--- src/rtl/if2_id_inst_buffer.sv ---
// IF2->ID instruction buffer: circular FIFO of predecoded fetch packets.
// Define IBUF_EARLY_REDIRECT_EN for early b/bl redirect with wrong-path skip.
module if2_id_inst_buffer #(
  parameter  int DEPTH  = 8,
  localparam int ADDR_W = $clog2(DEPTH)
) (
  input  logic        clk,
  input  logic        rst,
  input  logic        flush,
  input  logic        in_valid,
  input  logic [31:0] in_IR,
  input  logic [31:0] in_PC,
  input  logic [31:0] in_PC_pre,
  input  logic [1:0]  in_br_type,
  output logic        in_ready,
  output logic        out_valid,
  output logic [31:0] out_IR,
  output logic [31:0] out_PC,
  output logic [31:0] out_PC_pre,
  output logic [1:0]  out_br_type,
  input  logic        id_ready,
  output logic        pre_redirect,
  output logic [31:0] pre_target
);

  localparam logic [ADDR_W:0] FULL = (ADDR_W+1)'(DEPTH);

  logic [31:0]       ir_q  [DEPTH];
  logic [31:0]       pc_q  [DEPTH];
  logic [31:0]       pre_q [DEPTH];
  logic [1:0]        bt_q  [DEPTH];
  logic [ADDR_W-1:0] head;
  logic [ADDR_W-1:0] tail;
  logic [ADDR_W:0]   count;

  logic drop;
  logic enq;
  logic deq;

  assign in_ready  = !rst && (count != FULL);
  assign out_valid = !rst && (count != '0);

  assign enq = in_valid && in_ready && !drop && !flush;
  assign deq = out_valid && id_ready && !flush;

  always_comb begin
    out_IR      = '0;
    out_PC      = '0;
    out_PC_pre  = '0;
    out_br_type = '0;
    if (out_valid) begin
      out_IR      = ir_q[head];
      out_PC      = pc_q[head];
      out_PC_pre  = pre_q[head];
      out_br_type = bt_q[head];
    end
  end

  always_ff @(posedge clk) begin
    if (rst) begin
      head  <= '0;
      tail  <= '0;
      count <= '0;
      for (int i = 0; i < DEPTH; i++) begin
        ir_q[i]  <= '0;
        pc_q[i]  <= '0;
        pre_q[i] <= '0;
        bt_q[i]  <= '0;
      end
    end else if (flush) begin
      head  <= '0;
      tail  <= '0;
      count <= '0;
    end else begin
      if (enq) begin
        ir_q[tail]  <= in_IR;
        pc_q[tail]  <= in_PC;
        pre_q[tail] <= in_PC_pre;
        bt_q[tail]  <= in_br_type;
        tail        <= tail + ADDR_W'(1);
      end
      if (deq)
        head <= head + ADDR_W'(1);
      unique case ({enq, deq})
        2'b10:   count <= count + 1'b1;
        2'b01:   count <= count - 1'b1;
        default: count <= count;
      endcase
    end
  end

`ifdef IBUF_EARLY_REDIRECT_EN

  typedef enum logic {NORMAL, SKIP} state_t;

  state_t      state;
  state_t      state_nxt;
  logic [31:0] target;
  logic        redir_q;
  logic        hit;
  logic        trig;

  always_ff @(posedge clk) begin
    if (rst) state <= NORMAL;
    else     state <= state_nxt;
  end

  always_comb begin
    state_nxt = state;
    if (flush) begin
      state_nxt = NORMAL;
    end else begin
      unique case (state)
        NORMAL: if (trig) state_nxt = SKIP;
        SKIP:   if (hit)  state_nxt = trig ? SKIP : NORMAL;
        default:          state_nxt = NORMAL;
      endcase
    end
  end

  // wrong-path packets are consumed but never enqueued while skipping
  always_comb begin
    drop = (state == SKIP) && in_valid && (in_PC != target);
    hit  = (state == SKIP) && in_valid && in_ready && (in_PC == target);
    trig = in_valid && in_ready && !flush && !drop
        && (in_br_type == 2'b10);
  end

  always_ff @(posedge clk) begin
    if (rst) begin
      redir_q <= 1'b0;
      target  <= '0;
    end else begin
      redir_q <= trig;
      if (trig) target <= in_PC_pre;
    end
  end

  assign pre_redirect = !rst && redir_q;
  assign pre_target   = rst ? '0 : target;

`else

  assign drop         = 1'b0;
  assign pre_redirect = 1'b0;
  assign pre_target   = '0;

`endif

endmodule
--- config.mk ---
export PLATFORM = ihp-sg13g2
export DESIGN_NAME = if2_id_inst_buffer
export DESIGN_NICKNAME = d
export VERILOG_FILES = /design/src/rtl/if2_id_inst_buffer.sv
export SDC_FILE = /design/constraint.sdc
export NUM_CORES = 1
export LEC_CHECK = 0
export BUFFER_PORTS_ARGS = -buffer_cell sg13g2_buf_2
export CAP_MARGIN = 20
export CORE_MARGIN = 20
export CORE_UTILIZATION = 60
export CTS_CLUSTER_DIAMETER = 30
export DETAILED_ROUTE_END_ITERATION = 6
export PLACE_DENSITY = 0.9
export SYNTH_ARGS = -nofsm -noshare
export SYNTH_HDL_FRONTEND = slang
export SYNTH_SLANG_ARGS = --single-unit
--- constraint.sdc ---
create_clock -name clk -period 2.6 [get_ports clk]
set_input_delay 0.52 -clock clk [delete_from_list [all_inputs] [get_ports clk]]
set_output_delay 0.52 -clock clk [all_outputs]
set_load 0.02 [all_outputs]
==> impl_metrics.toml, run 1 <==
[die]
die_y_um = 399.3
fp.coreArea_um2 = 127600
row_count = 94
die_w_um = 399.3
io_pins = 236
start_util_pct = 60.73
dieArea_um2 = 159500
taps = 0

[synthesis]
synth_comb_area_leader = "simple AND/OR/NAND/NOR gates"
yosysWarnings = 1
synth-compound-area-share_pct = 10.42
synth_mux_area_share_pct = 9.687
ys_types = 30
seq_area_frac_synth_pct = 50.40
avgSynthCellArea_um2 = 18.48
synth_cells = 4193
synth_simple_gate_area_share_pct = 20.00
yosys_register_bits = 797
synth_xor_area_share_pct = 0.09368
syn_area_um2 = 77470

[timing]
grt_setup_unrepaired = "no"
max_slew_margin_pct = 80.76
tightest_slew_ns = 0.4823
fin_skew_ns = 0.04739
hold_violations = 0
drv_fanout = 1
setup-violations-final = 0
fin_crit_ns = 2.442
tns_ns = 0
finalCritPeriodShare_pct = 93.91
fmax_mhz = 409.6
maxSlewViolCount = 0

[route]
avgRoutedWirePerCell_um = 35.15
drt-total-wl_mm = 202.7
drt_iter0_markers = 3600
first_pass_iters = 5
ant_nets = 0
vias = 38940
drcViolationCount = 0
via_per_inst = 6.752

[worst_setup_path]
max_stage_delay_ns = 0.32
arrival_ns = 1.92
critPathMaxFanout = 8
crit_path_cell_trace = "buf_4 > buf_4 > buf_2 > mux4_1 > nand2_1 > a21oi_1 > buf_2"
required_ns = 2.08
end_kind = "primary output"
slowest_stage = "mux4_1"
start_kind = "flip-flop"
crit_type = "reg -> out"

[layout]
area_delta_synth_final_pct = 25.80
regArea_um2 = 39050
diodes = 0
drive_above_1_share_pct = 14.65
final_util_pct = 76.40
multi_input_area_um2 = 31160
final_nets = 5704
final_area_um2 = 97460
fillers = 4163

[placed_design]
port_buffers = 202
routabilityCongestion = 0.5051
placed_cell_area_um2 = 82670
dp_hpwl_mm = 110.5

[power_and_ir_drop]
p_per_area_nw_per_um2 = 417.4
ir_drop_mv = 14.64
p_total_mw = 40.68
p_leak_nw = 2840

[clock_network]
htree_levels = 5
cts.clk_slew.worst_paths_ns = 0.02
cts_tree = "done"
cts.sinks = 797
cts-buffers-inserted = 257
clock_latency_ns = 0.45
cts_buffer_depth = 4
cts_root_buf = "buf_16"

[global_routing]
grt_pass1_wl_mm = 288.8
grt_pass1_vias = 36610
antenna_found_initial = 0
grt_overflow_total = 0
grt_use_total_pct = 15.34
grt_max_degree = 17

[flow_run]
maxCapViolCount = 0

[run_status]
failed_checks = "max-fanout violations"
status = "finished, violations left"

[hold_path]
hp-class = "reg -> reg"
[where the power goes]
group	internal (mW)	switching [mW]	total [mW]
registers	16.7	0.0392	16.8
clock network	16.7	6.20	22.9
logic	0.406	0.610	1.02
total	33.8	6.85	40.7
[final timing paths]
path,startpoint,end,slack (ns),cells after the start
max,flip-flop,out_PC[27],0.16,7
min,ir_q[0][8],ir_q[0][8],0.30,2
max reg2reg,count[3],pc_q[4][25],0.52,8
min reg2reg,ir_q[0][8],ir_q[0][8],0.30,2
[layout make-up]
| cell class | instances | share of cell area [%] |
|---|---|---|
| timing repair buffer | 806 | 7.177 |
| sequential | 797 | 40.06 |
| clock buffer | 316 | 13.81 |
| inverter | 6 | 0.03351 |
| tie | 830 | 6.181 |
| multi-input combinational | 2903 | 31.97 |
| clock inverter | 109 | 0.7596 |
[per-stage QoR]
step / hold WS [ns] / cells / worst slack (ns)
2_1_floorplan: 0.2662 / 5021 / 0.9720
3_3_place_gp: 0.2860 / 5307 / 0.3956
3_5_place_dp: 0.2902 / 5307 / 0.3306
4_1_cts: 0.2310 / 5732 / 0.03642
5_1_grt: 0.1459 / 5767 / 0.02363
6_report: 0.2959 / 5767 / 0.1583
[layout by cell type (no fill, tap or decap), types with 35 or more instances in the layout]
| cell | instances |
|---|---|
| nand2_1 | 732 |
| buf_16 | 276 |
| nand2b_1 | 887 |
| o21ai_1 | 787 |
| buf_2 | 276 |
| dlygate4sd3_1 | 35 |
| mux4_1 | 196 |
| nand2_2 | 155 |
| buf_1 | 465 |
| dfrbpq_1 | 795 |
| a21oi_1 | 100 |
| inv_2 | 39 |
| inv_1 | 62 |
| buf_8 | 52 |
| tiehi | 797 |
[what timing repair did]
action,4_1_cts,5_1_grt
hold buffers,0,35
setup buffers,0,0
gates resized for setup,3,4
hold endpoints to repair,0,94
setup endpoints to repair,24,26
[critical path: cells and delay by family, from the launching register on]
family | cells | cell delay (ns)
compound gates | 1 | 0.10
buf+inv | 4 | 0.72
flops | 1 | 0.30
mux | 1 | 0.32
simple gates | 1 | 0.07
[registers in the layout, summed over array words and instances (netlist names), named ones only]
register  count
bt_q         16
count         4
head          3
ir_q        256
pc_q        256
pre_q       256
tail          3
[Yosys cell counts]
| cell type | instances | share of area, % |
|---|---|---|
| nand2b_1 | 887 | 10 |
| dfrbpq_1 | 797 | 50 |
| o21ai_1 | 787 | 9.2 |
| nand2_1 | 732 | 6.9 |
| buf_1 | 244 | 2.3 |
| mux4_1 | 196 | 9.6 |
| nand2_2 | 155 | 2.2 |
| buf_8 | 134 | 4.1 |
| a21oi_1 | 100 | 1.2 |
| buf_2 | 61 | 0.71 |
| buf_16 | 35 | 2.0 |
| buf_4 | 11 | 0.21 |
| nor2_1 | 11 | 0.10 |
| nor4_2 | 9 | 0.25 |
| inv_1 | 6 | 0.042 |
| nand4_1 | 4 | 0.056 |
| or2_1 | 4 | 0.047 |
| xnor2_1 | 4 | 0.075 |
| nand3_1 | 3 | 0.035 |
| a221oi_1 | 2 | 0.037 |
| mux2_1 | 2 | 0.047 |
| and2_1 | 1 | 0.012 |
| nor2_2 | 1 | 0.014 |
| nor2b_1 | 1 | 0.012 |
| nor3_1 | 1 | 0.012 |
| nor3_2 | 1 | 0.021 |
| nor4_1 | 1 | 0.014 |
| tiehi | 1 | 0.0094 |
| tielo | 1 | 0.0094 |
| xor2_1 | 1 | 0.019 |
[cells by family (layout without fill, tap and decap cells)]
family,Yosys count,after routing
DFF,797,797
xor gates and xnor gates,5,5
and+or+nand+nor,1811,1811
muxes,198,198
other,2,830
buffers and inverters,491,1237
AOI/OAI and AO/OA,889,889
[layer usage]
metal | up-vias | wire [µm] | track usage [%]
Metal5 | - | 384 | 0.02765
Metal3 | 3085 | 75310 | 20.51
Metal1 | 16960 | - | -
Metal2 | 18850 | 102800 | 41.26
Metal4 | 41 | 24150 | 1.874
Power figures use the tool's default switching activity.
==> inputs of run 2 (changes only) <==
--- a/config.mk
+++ b/config.mk
@@ -10,7 +10,9 @@
 export CORE_MARGIN = 20
 export CORE_UTILIZATION = 60
 export CTS_CLUSTER_DIAMETER = 30
+export CTS_CLUSTER_SIZE = 6
 export DETAILED_ROUTE_END_ITERATION = 6
+export MAX_ROUTING_LAYER = Metal4
 export PLACE_DENSITY = 0.9
 export SYNTH_ARGS = -nofsm -noshare
 export SYNTH_HDL_FRONTEND = slang
==> impl_metrics.toml, run 2 (synthesized netlist as in run 1, its figures left out) <==
[global_routing]
grt_pass1_vias = 36610
grt_use_metal4_pct = 1.876
antenna_found_initial = 1
busiest_layer = "Metal2"
grt_max_degree = 17
metal3_usage_pct = 20.45
grt_pass1_wl_mm = 289.5
grt_use_total_pct = 21.14
grt_overflow_total = 0
grtUsagemetal2_pct = 41.26

[route]
drcViolationCount = 0
avgRoutedWirePerCell_um = 34.64
ant_nets = 0
drt_iter0_markers = 3629
first_pass_iters = 5
wl_metal3_mm = 74.87
vias = 38360
via_per_inst = 6.678
metal4_length_mm = 23.18
wl_metal2_mm = 100.9
drt-total-wl_mm = 199.0

[timing]
setup-violations-final = 0
fin_ws_ns = 0.2810
fin_skew_ns = 0.07574
tightest_slew_ns = 0.5037
hold_violations = 0
maxSlewViolCount = 0
fmax_mhz = 431.2
fin_crit_ns = 2.319
finalCritPeriodShare_pct = 89.19
tns_ns = 0
max_slew_margin_pct = 79.91
drv_fanout = 1
grt_setup_unrepaired = "yes"

[layout]
top_regs = "ir_q x256, pc_q x256, pre_q x256"
final_area_um2 = 97190
final_cell_mix = "887 x nand2b_1, 797 x tiehi, 794 x dfrbpq_1, 787 x o21ai_1, 732 x nand2_1"
final-instance-count-excl-fill = 5744
final_nets = 5681
fillers = 4187
regArea_um2 = 39050
drive_above_1_share_pct = 15.18
multi_input_area_um2 = 31200
layout_commonest_cell = "nand2b_1"
area_delta_synth_final_pct = 25.45

[worst_setup_path]
slowest_stage = "mux4_1"
path_buf_inv = 5
crit_path_cell_trace = "buf_8 > buf_4 > buf_2 > buf_4 > mux4_1 > nand2_1 > a21oi_1 > buf_2"
arrival_ns = 1.80
ff2ff_path_depth = 9
cp.depth = 8
max_stage_delay_ns = 0.25
crit_type = "reg -> out"
required_ns = 2.08
start_kind = "flip-flop"
crit_family = "buffers and inverters"
end_kind = "primary output"
critPathMaxFanout = 7

[die]
die_w_um = 399.3
row_count = 94
start_util_pct = 60.73
taps = 0
die_y_um = 399.3
fp.coreArea_um2 = 127600
io_pins = 236
dieArea_um2 = 159500

[clock_network]
clock_latency_ns = 0.47
htree_levels = 5
cts-buffers-inserted = 257
cts.sinks = 797
cts_buffer_depth = 4
cts.clk_slew.worst_paths_ns = 0.02
cts_tree = "done"
cts_root_buf = "buf_16"

[run_status]
status = "finished, violations left"
failed_checks = "max-fanout violations"

[power_and_ir_drop]
p_leak_nw = 2855
p_total_mw = 40.42
ir_drop_mv = 18.90
p_per_area_nw_per_um2 = 415.9

[placed_design]
routabilityCongestion = 0.6259
dp_hpwl_mm = 110.5
dp_slack_ns = 0.3306
placed_cell_area_um2 = 82670
port_buffers = 202
dpl.cell_count = 5307

[flow_run]
maxCapViolCount = 0

[hold_path]
hold_path_depth = 3
hp-class = "in -> reg"
-- run 2: changes by cell type in the layout (fill, tap and decap cells not counted), moves of 7 or more --
cell,change
dlygate4sd3_1,-32
a21oi_1,-7
buf_1,-12
buf_4,+18
a21oi_2,+7
buf_8,+9
-- run 2: layout make-up --
class	count	area share, %
antenna	1	0.005601
sequential	797	40.18
inverter	6	0.03360
timing repair buffer	783	7.001
multi-input combinational	2903	32.10
clock buffer	313	13.71
tie	830	6.198
clock inverter	111	0.7710
-- run 2: path summary, 6_finish.rpt --
path	from	slack, ns	to
setup reg to reg	count[3]	0.51	pc_q[0][31]
setup / recovery	flip-flop	0.28	out_PC[9]
hold / removal	in_PC_pre[7]	0.29	pre_q[7][7]
hold reg to reg	ir_q[0][8]	0.30	ir_q[0][8]
-- run 2: power by group --
part	internal, mW	total, mW	switching (mW)
clock	16.5	22.7	6.13
combinational	0.382	0.987	0.604
sequential	16.7	16.8	0.0395
-- run 2: layer usage --
metal	vias to the layer above	share of wire [%]
Metal1	16890	-
Metal2	18350	51
Metal3	3113	38
Metal5	-	0
Metal4	0	12
-- run 2: through the flow --
| stage | hold slack, ns | utilization, % |
|---|---|---|
| after CTS | 0.2281 | 75.84 |
| final | 0.2895 | 76.18 |
| after detailed placement | 0.2902 | 64.80 |
| after global placement | 0.2860 | 64.80 |
| after floorplan | 0.2662 | - |
| after global routing | 0.005351 | 76.18 |
-- run 2: timing repair --
item	in CTS	in global routing
gates cloned	0	0
hold endpoints to repair	0	3
endpoints found under the setup margin	23	99
pin swaps	0	2
setup buffers	0	9
hold buffers	0	3
gates resized for setup	3	60
-- run 2: tightest hold or removal path, stage by stage --
cell and delay, ns:
buf_2 0.11, nand2_1 0.05, o21ai_1 0.04
==> inputs of run 3 (changes only) <==
--- a/config.mk
+++ b/config.mk
@@ -8,12 +8,12 @@
 export BUFFER_PORTS_ARGS = -buffer_cell sg13g2_buf_2
 export CAP_MARGIN = 20
 export CORE_MARGIN = 20
-export CORE_UTILIZATION = 60
+export CORE_UTILIZATION = 65
 export CTS_CLUSTER_DIAMETER = 30
 export CTS_CLUSTER_SIZE = 6
 export DETAILED_ROUTE_END_ITERATION = 6
 export MAX_ROUTING_LAYER = Metal4
-export PLACE_DENSITY = 0.9
+export PLACE_DENSITY = 0.95
 export SYNTH_ARGS = -nofsm -noshare
 export SYNTH_HDL_FRONTEND = slang
 export SYNTH_SLANG_ARGS = --single-unit
==> impl_metrics.toml, run 3 (synthesized netlist as in run 1, its figures left out) <==
[run_status]
status = "finished, violations left"
failed_checks = "max-fanout violations"

[clock_network]
cts_buffer_depth = 4
cts.clk_slew.worst_paths_ns = 0.02
cts.sinks = 797
cts_root_buf = "buf_16"
cts.hold.buffers_added = 0
clock_latency_ns = 0.45
cts_tree = "done"
cts-buffers-inserted = 257
htree_levels = 5

[route]
vias = 41000
drcViolationCount = 0
first_pass_iters = 7
drt_iter0_markers = 4712
metal4_length_mm = 39.95
drt-total-wl_mm = 227.4
ant_nets = 0
wl_metal2_mm = 106.1
wl_metal3_mm = 81.38
via_per_inst = 7.145
avgRoutedWirePerCell_um = 39.63

[worst_setup_path]
r2r_start = "count[3]"
crit_family = "buffers and inverters"
path_buf_inv = 4
crit_path_cell_trace = "buf_8 > buf_2 > buf_2 > mux4_1 > nand2b_1 > a21oi_2 > buf_2"
required_ns = 2.08
arrival_ns = 1.96
slowest_stage = "dfrbpq_2"
max_stage_delay_ns = 0.29
crit_path_frequent_cell = "buf_2"
rrSetupSlack_ns = 0.42
r2r_end = "bt_q[4][1]"
crit_type = "reg -> out"
ff2ff_path_depth = 8
start_kind = "flip-flop"
end_kind = "primary output"
critPathMaxFanout = 8

[layout]
drive_above_1_share_pct = 14.78
fillers = 3249
layout_commonest_cell = "nand2b_1"
final_util_pct = 82.79
final_cell_mix = "887 x nand2b_1, 797 x tiehi, 796 x dfrbpq_1, 787 x o21ai_1, 732 x nand2_1"
final_nets = 5663
area_delta_synth_final_pct = 25.29
multi_input_area_um2 = 31170
regArea_um2 = 39050
top_regs = "ir_q x256, pc_q x256, pre_q x256"

[timing]
fmax_mhz = 403.6
hold_violations = 0
max_slew_margin_pct = 86.52
fin_crit_ns = 2.478
tightest_slew_ns = 0.3381
setup-violations-final = 0
fin_skew_ns = 0.02582
tns_ns = 0
finalCritPeriodShare_pct = 95.30
drv_fanout = 1
maxSlewViolCount = 0

[die]
io_pins = 236
die_w_um = 385.2
dieArea_um2 = 148400
die_y_um = 385.2
taps = 0
start_util_pct = 66.08
fp.coreArea_um2 = 117200
row_count = 90

[global_routing]
grt_pass1_vias = 38240
grt_max_degree = 17
grt_overflow_total = 0
grt_pass1_wl_mm = 318.3
antenna_found_initial = 1
grt_use_total_pct = 25.53

[placed_design]
dp_hpwl_mm = 114.6
port_buffers = 202
routabilityCongestion = 0.6504

[hold_path]
holdPathEnd = "ir_q[2][0]"
hold_path_depth = 2
hp-class = "reg -> reg"
min-delay-start = "ir_q[2][0]"

[power_and_ir_drop]
p_leak_nw = 2239
p_per_area_nw_per_um2 = 426.8
ir_drop_mv = 12.80
p_total_mw = 41.43

[flow_run]
maxCapViolCount = 0
run 3: cell types whose count changed in the layout (fill, tap and decap cells not counted), sizes merged:
cell | before | now
buf | 1093 | 1098
inv | 117 | 109
dlygate4sd3 | 3 | 0
run 3: what timing repair did:
action | 4_1_cts | 5_1_grt
setup buffers | 0 | 0
endpoints found under the setup margin | 40 | 33
gates resized for setup | 3 | 11
run 3: area by class of cell:
| cell class | count | area share, % |
|---|---|---|
| Clock buffer | 333 | 14.22 |
| Antenna cell | 1 | 0.005608 |
| Timing Repair Buffer | 765 | 6.458 |
| Multi-Input combinational cell | 2903 | 32.11 |
| Clock inverter | 103 | 0.7477 |
| Sequential cell | 797 | 40.23 |
| Tie cell | 830 | 6.206 |
| Inverter | 6 | 0.03365 |
run 3: power breakdown:
part | total, mW | internal [mW] | switching, mW
Sequential | 16.8 | 16.7 | 0.0437
Clock | 23.6 | 17.1 | 6.55
Combinational | 1.02 | 0.376 | 0.639
run 3: how the worst max path moves through the flow:
| stage | cells past startpoint | slack, ns | end | startpoint |
|---|---|---|---|---|
| after global placement | 10 | 0.35 | ir_q[3][28] | rst |
| after detailed placement | 10 | 0.25 | pc_q[3][3] | rst |
| final | 7 | 0.12 | out_PC[28] | flip-flop |
| after floorplan | 6 | 0.97 | out_IR[22] | rst |
| after CTS | 7 | 0.02 | out_PC_pre[4] | flip-flop |
| after global routing | 7 | -0.02 | out_PC[28] | flip-flop |
run 3: per-stage QoR:
stage | hold WS (ns) | cell area (µm²) | worst slack [ns] | cells
after CTS | 0.2357 | 97030 | 0.02464 | 5737
after detailed placement | 0.2895 | 82500 | 0.2539 | 5301
after floorplan | 0.2662 | 83480 | 0.9720 | 5021
after global placement | 0.2823 | 82500 | 0.3461 | 5301
final | 0.2993 | 97070 | 0.1222 | 5738
after global routing | 0.1857 | 97070 | -0.01789 | 5738
run 3: tightest hold or removal path, stage by stage, from the launching register on:
cell	delay [ns]
dfrbpq_1	0.17
nand2b_1	0.04
o21ai_1	0.05
run 3: routing by layer:
layer	vias up	track usage (%)	part of all wire (%)
Metal1	16860	-	-
Metal2	19490	49.31	47
Metal3	4641	23.17	36
Metal4	0	4.702	18
Metal5	-	-	0
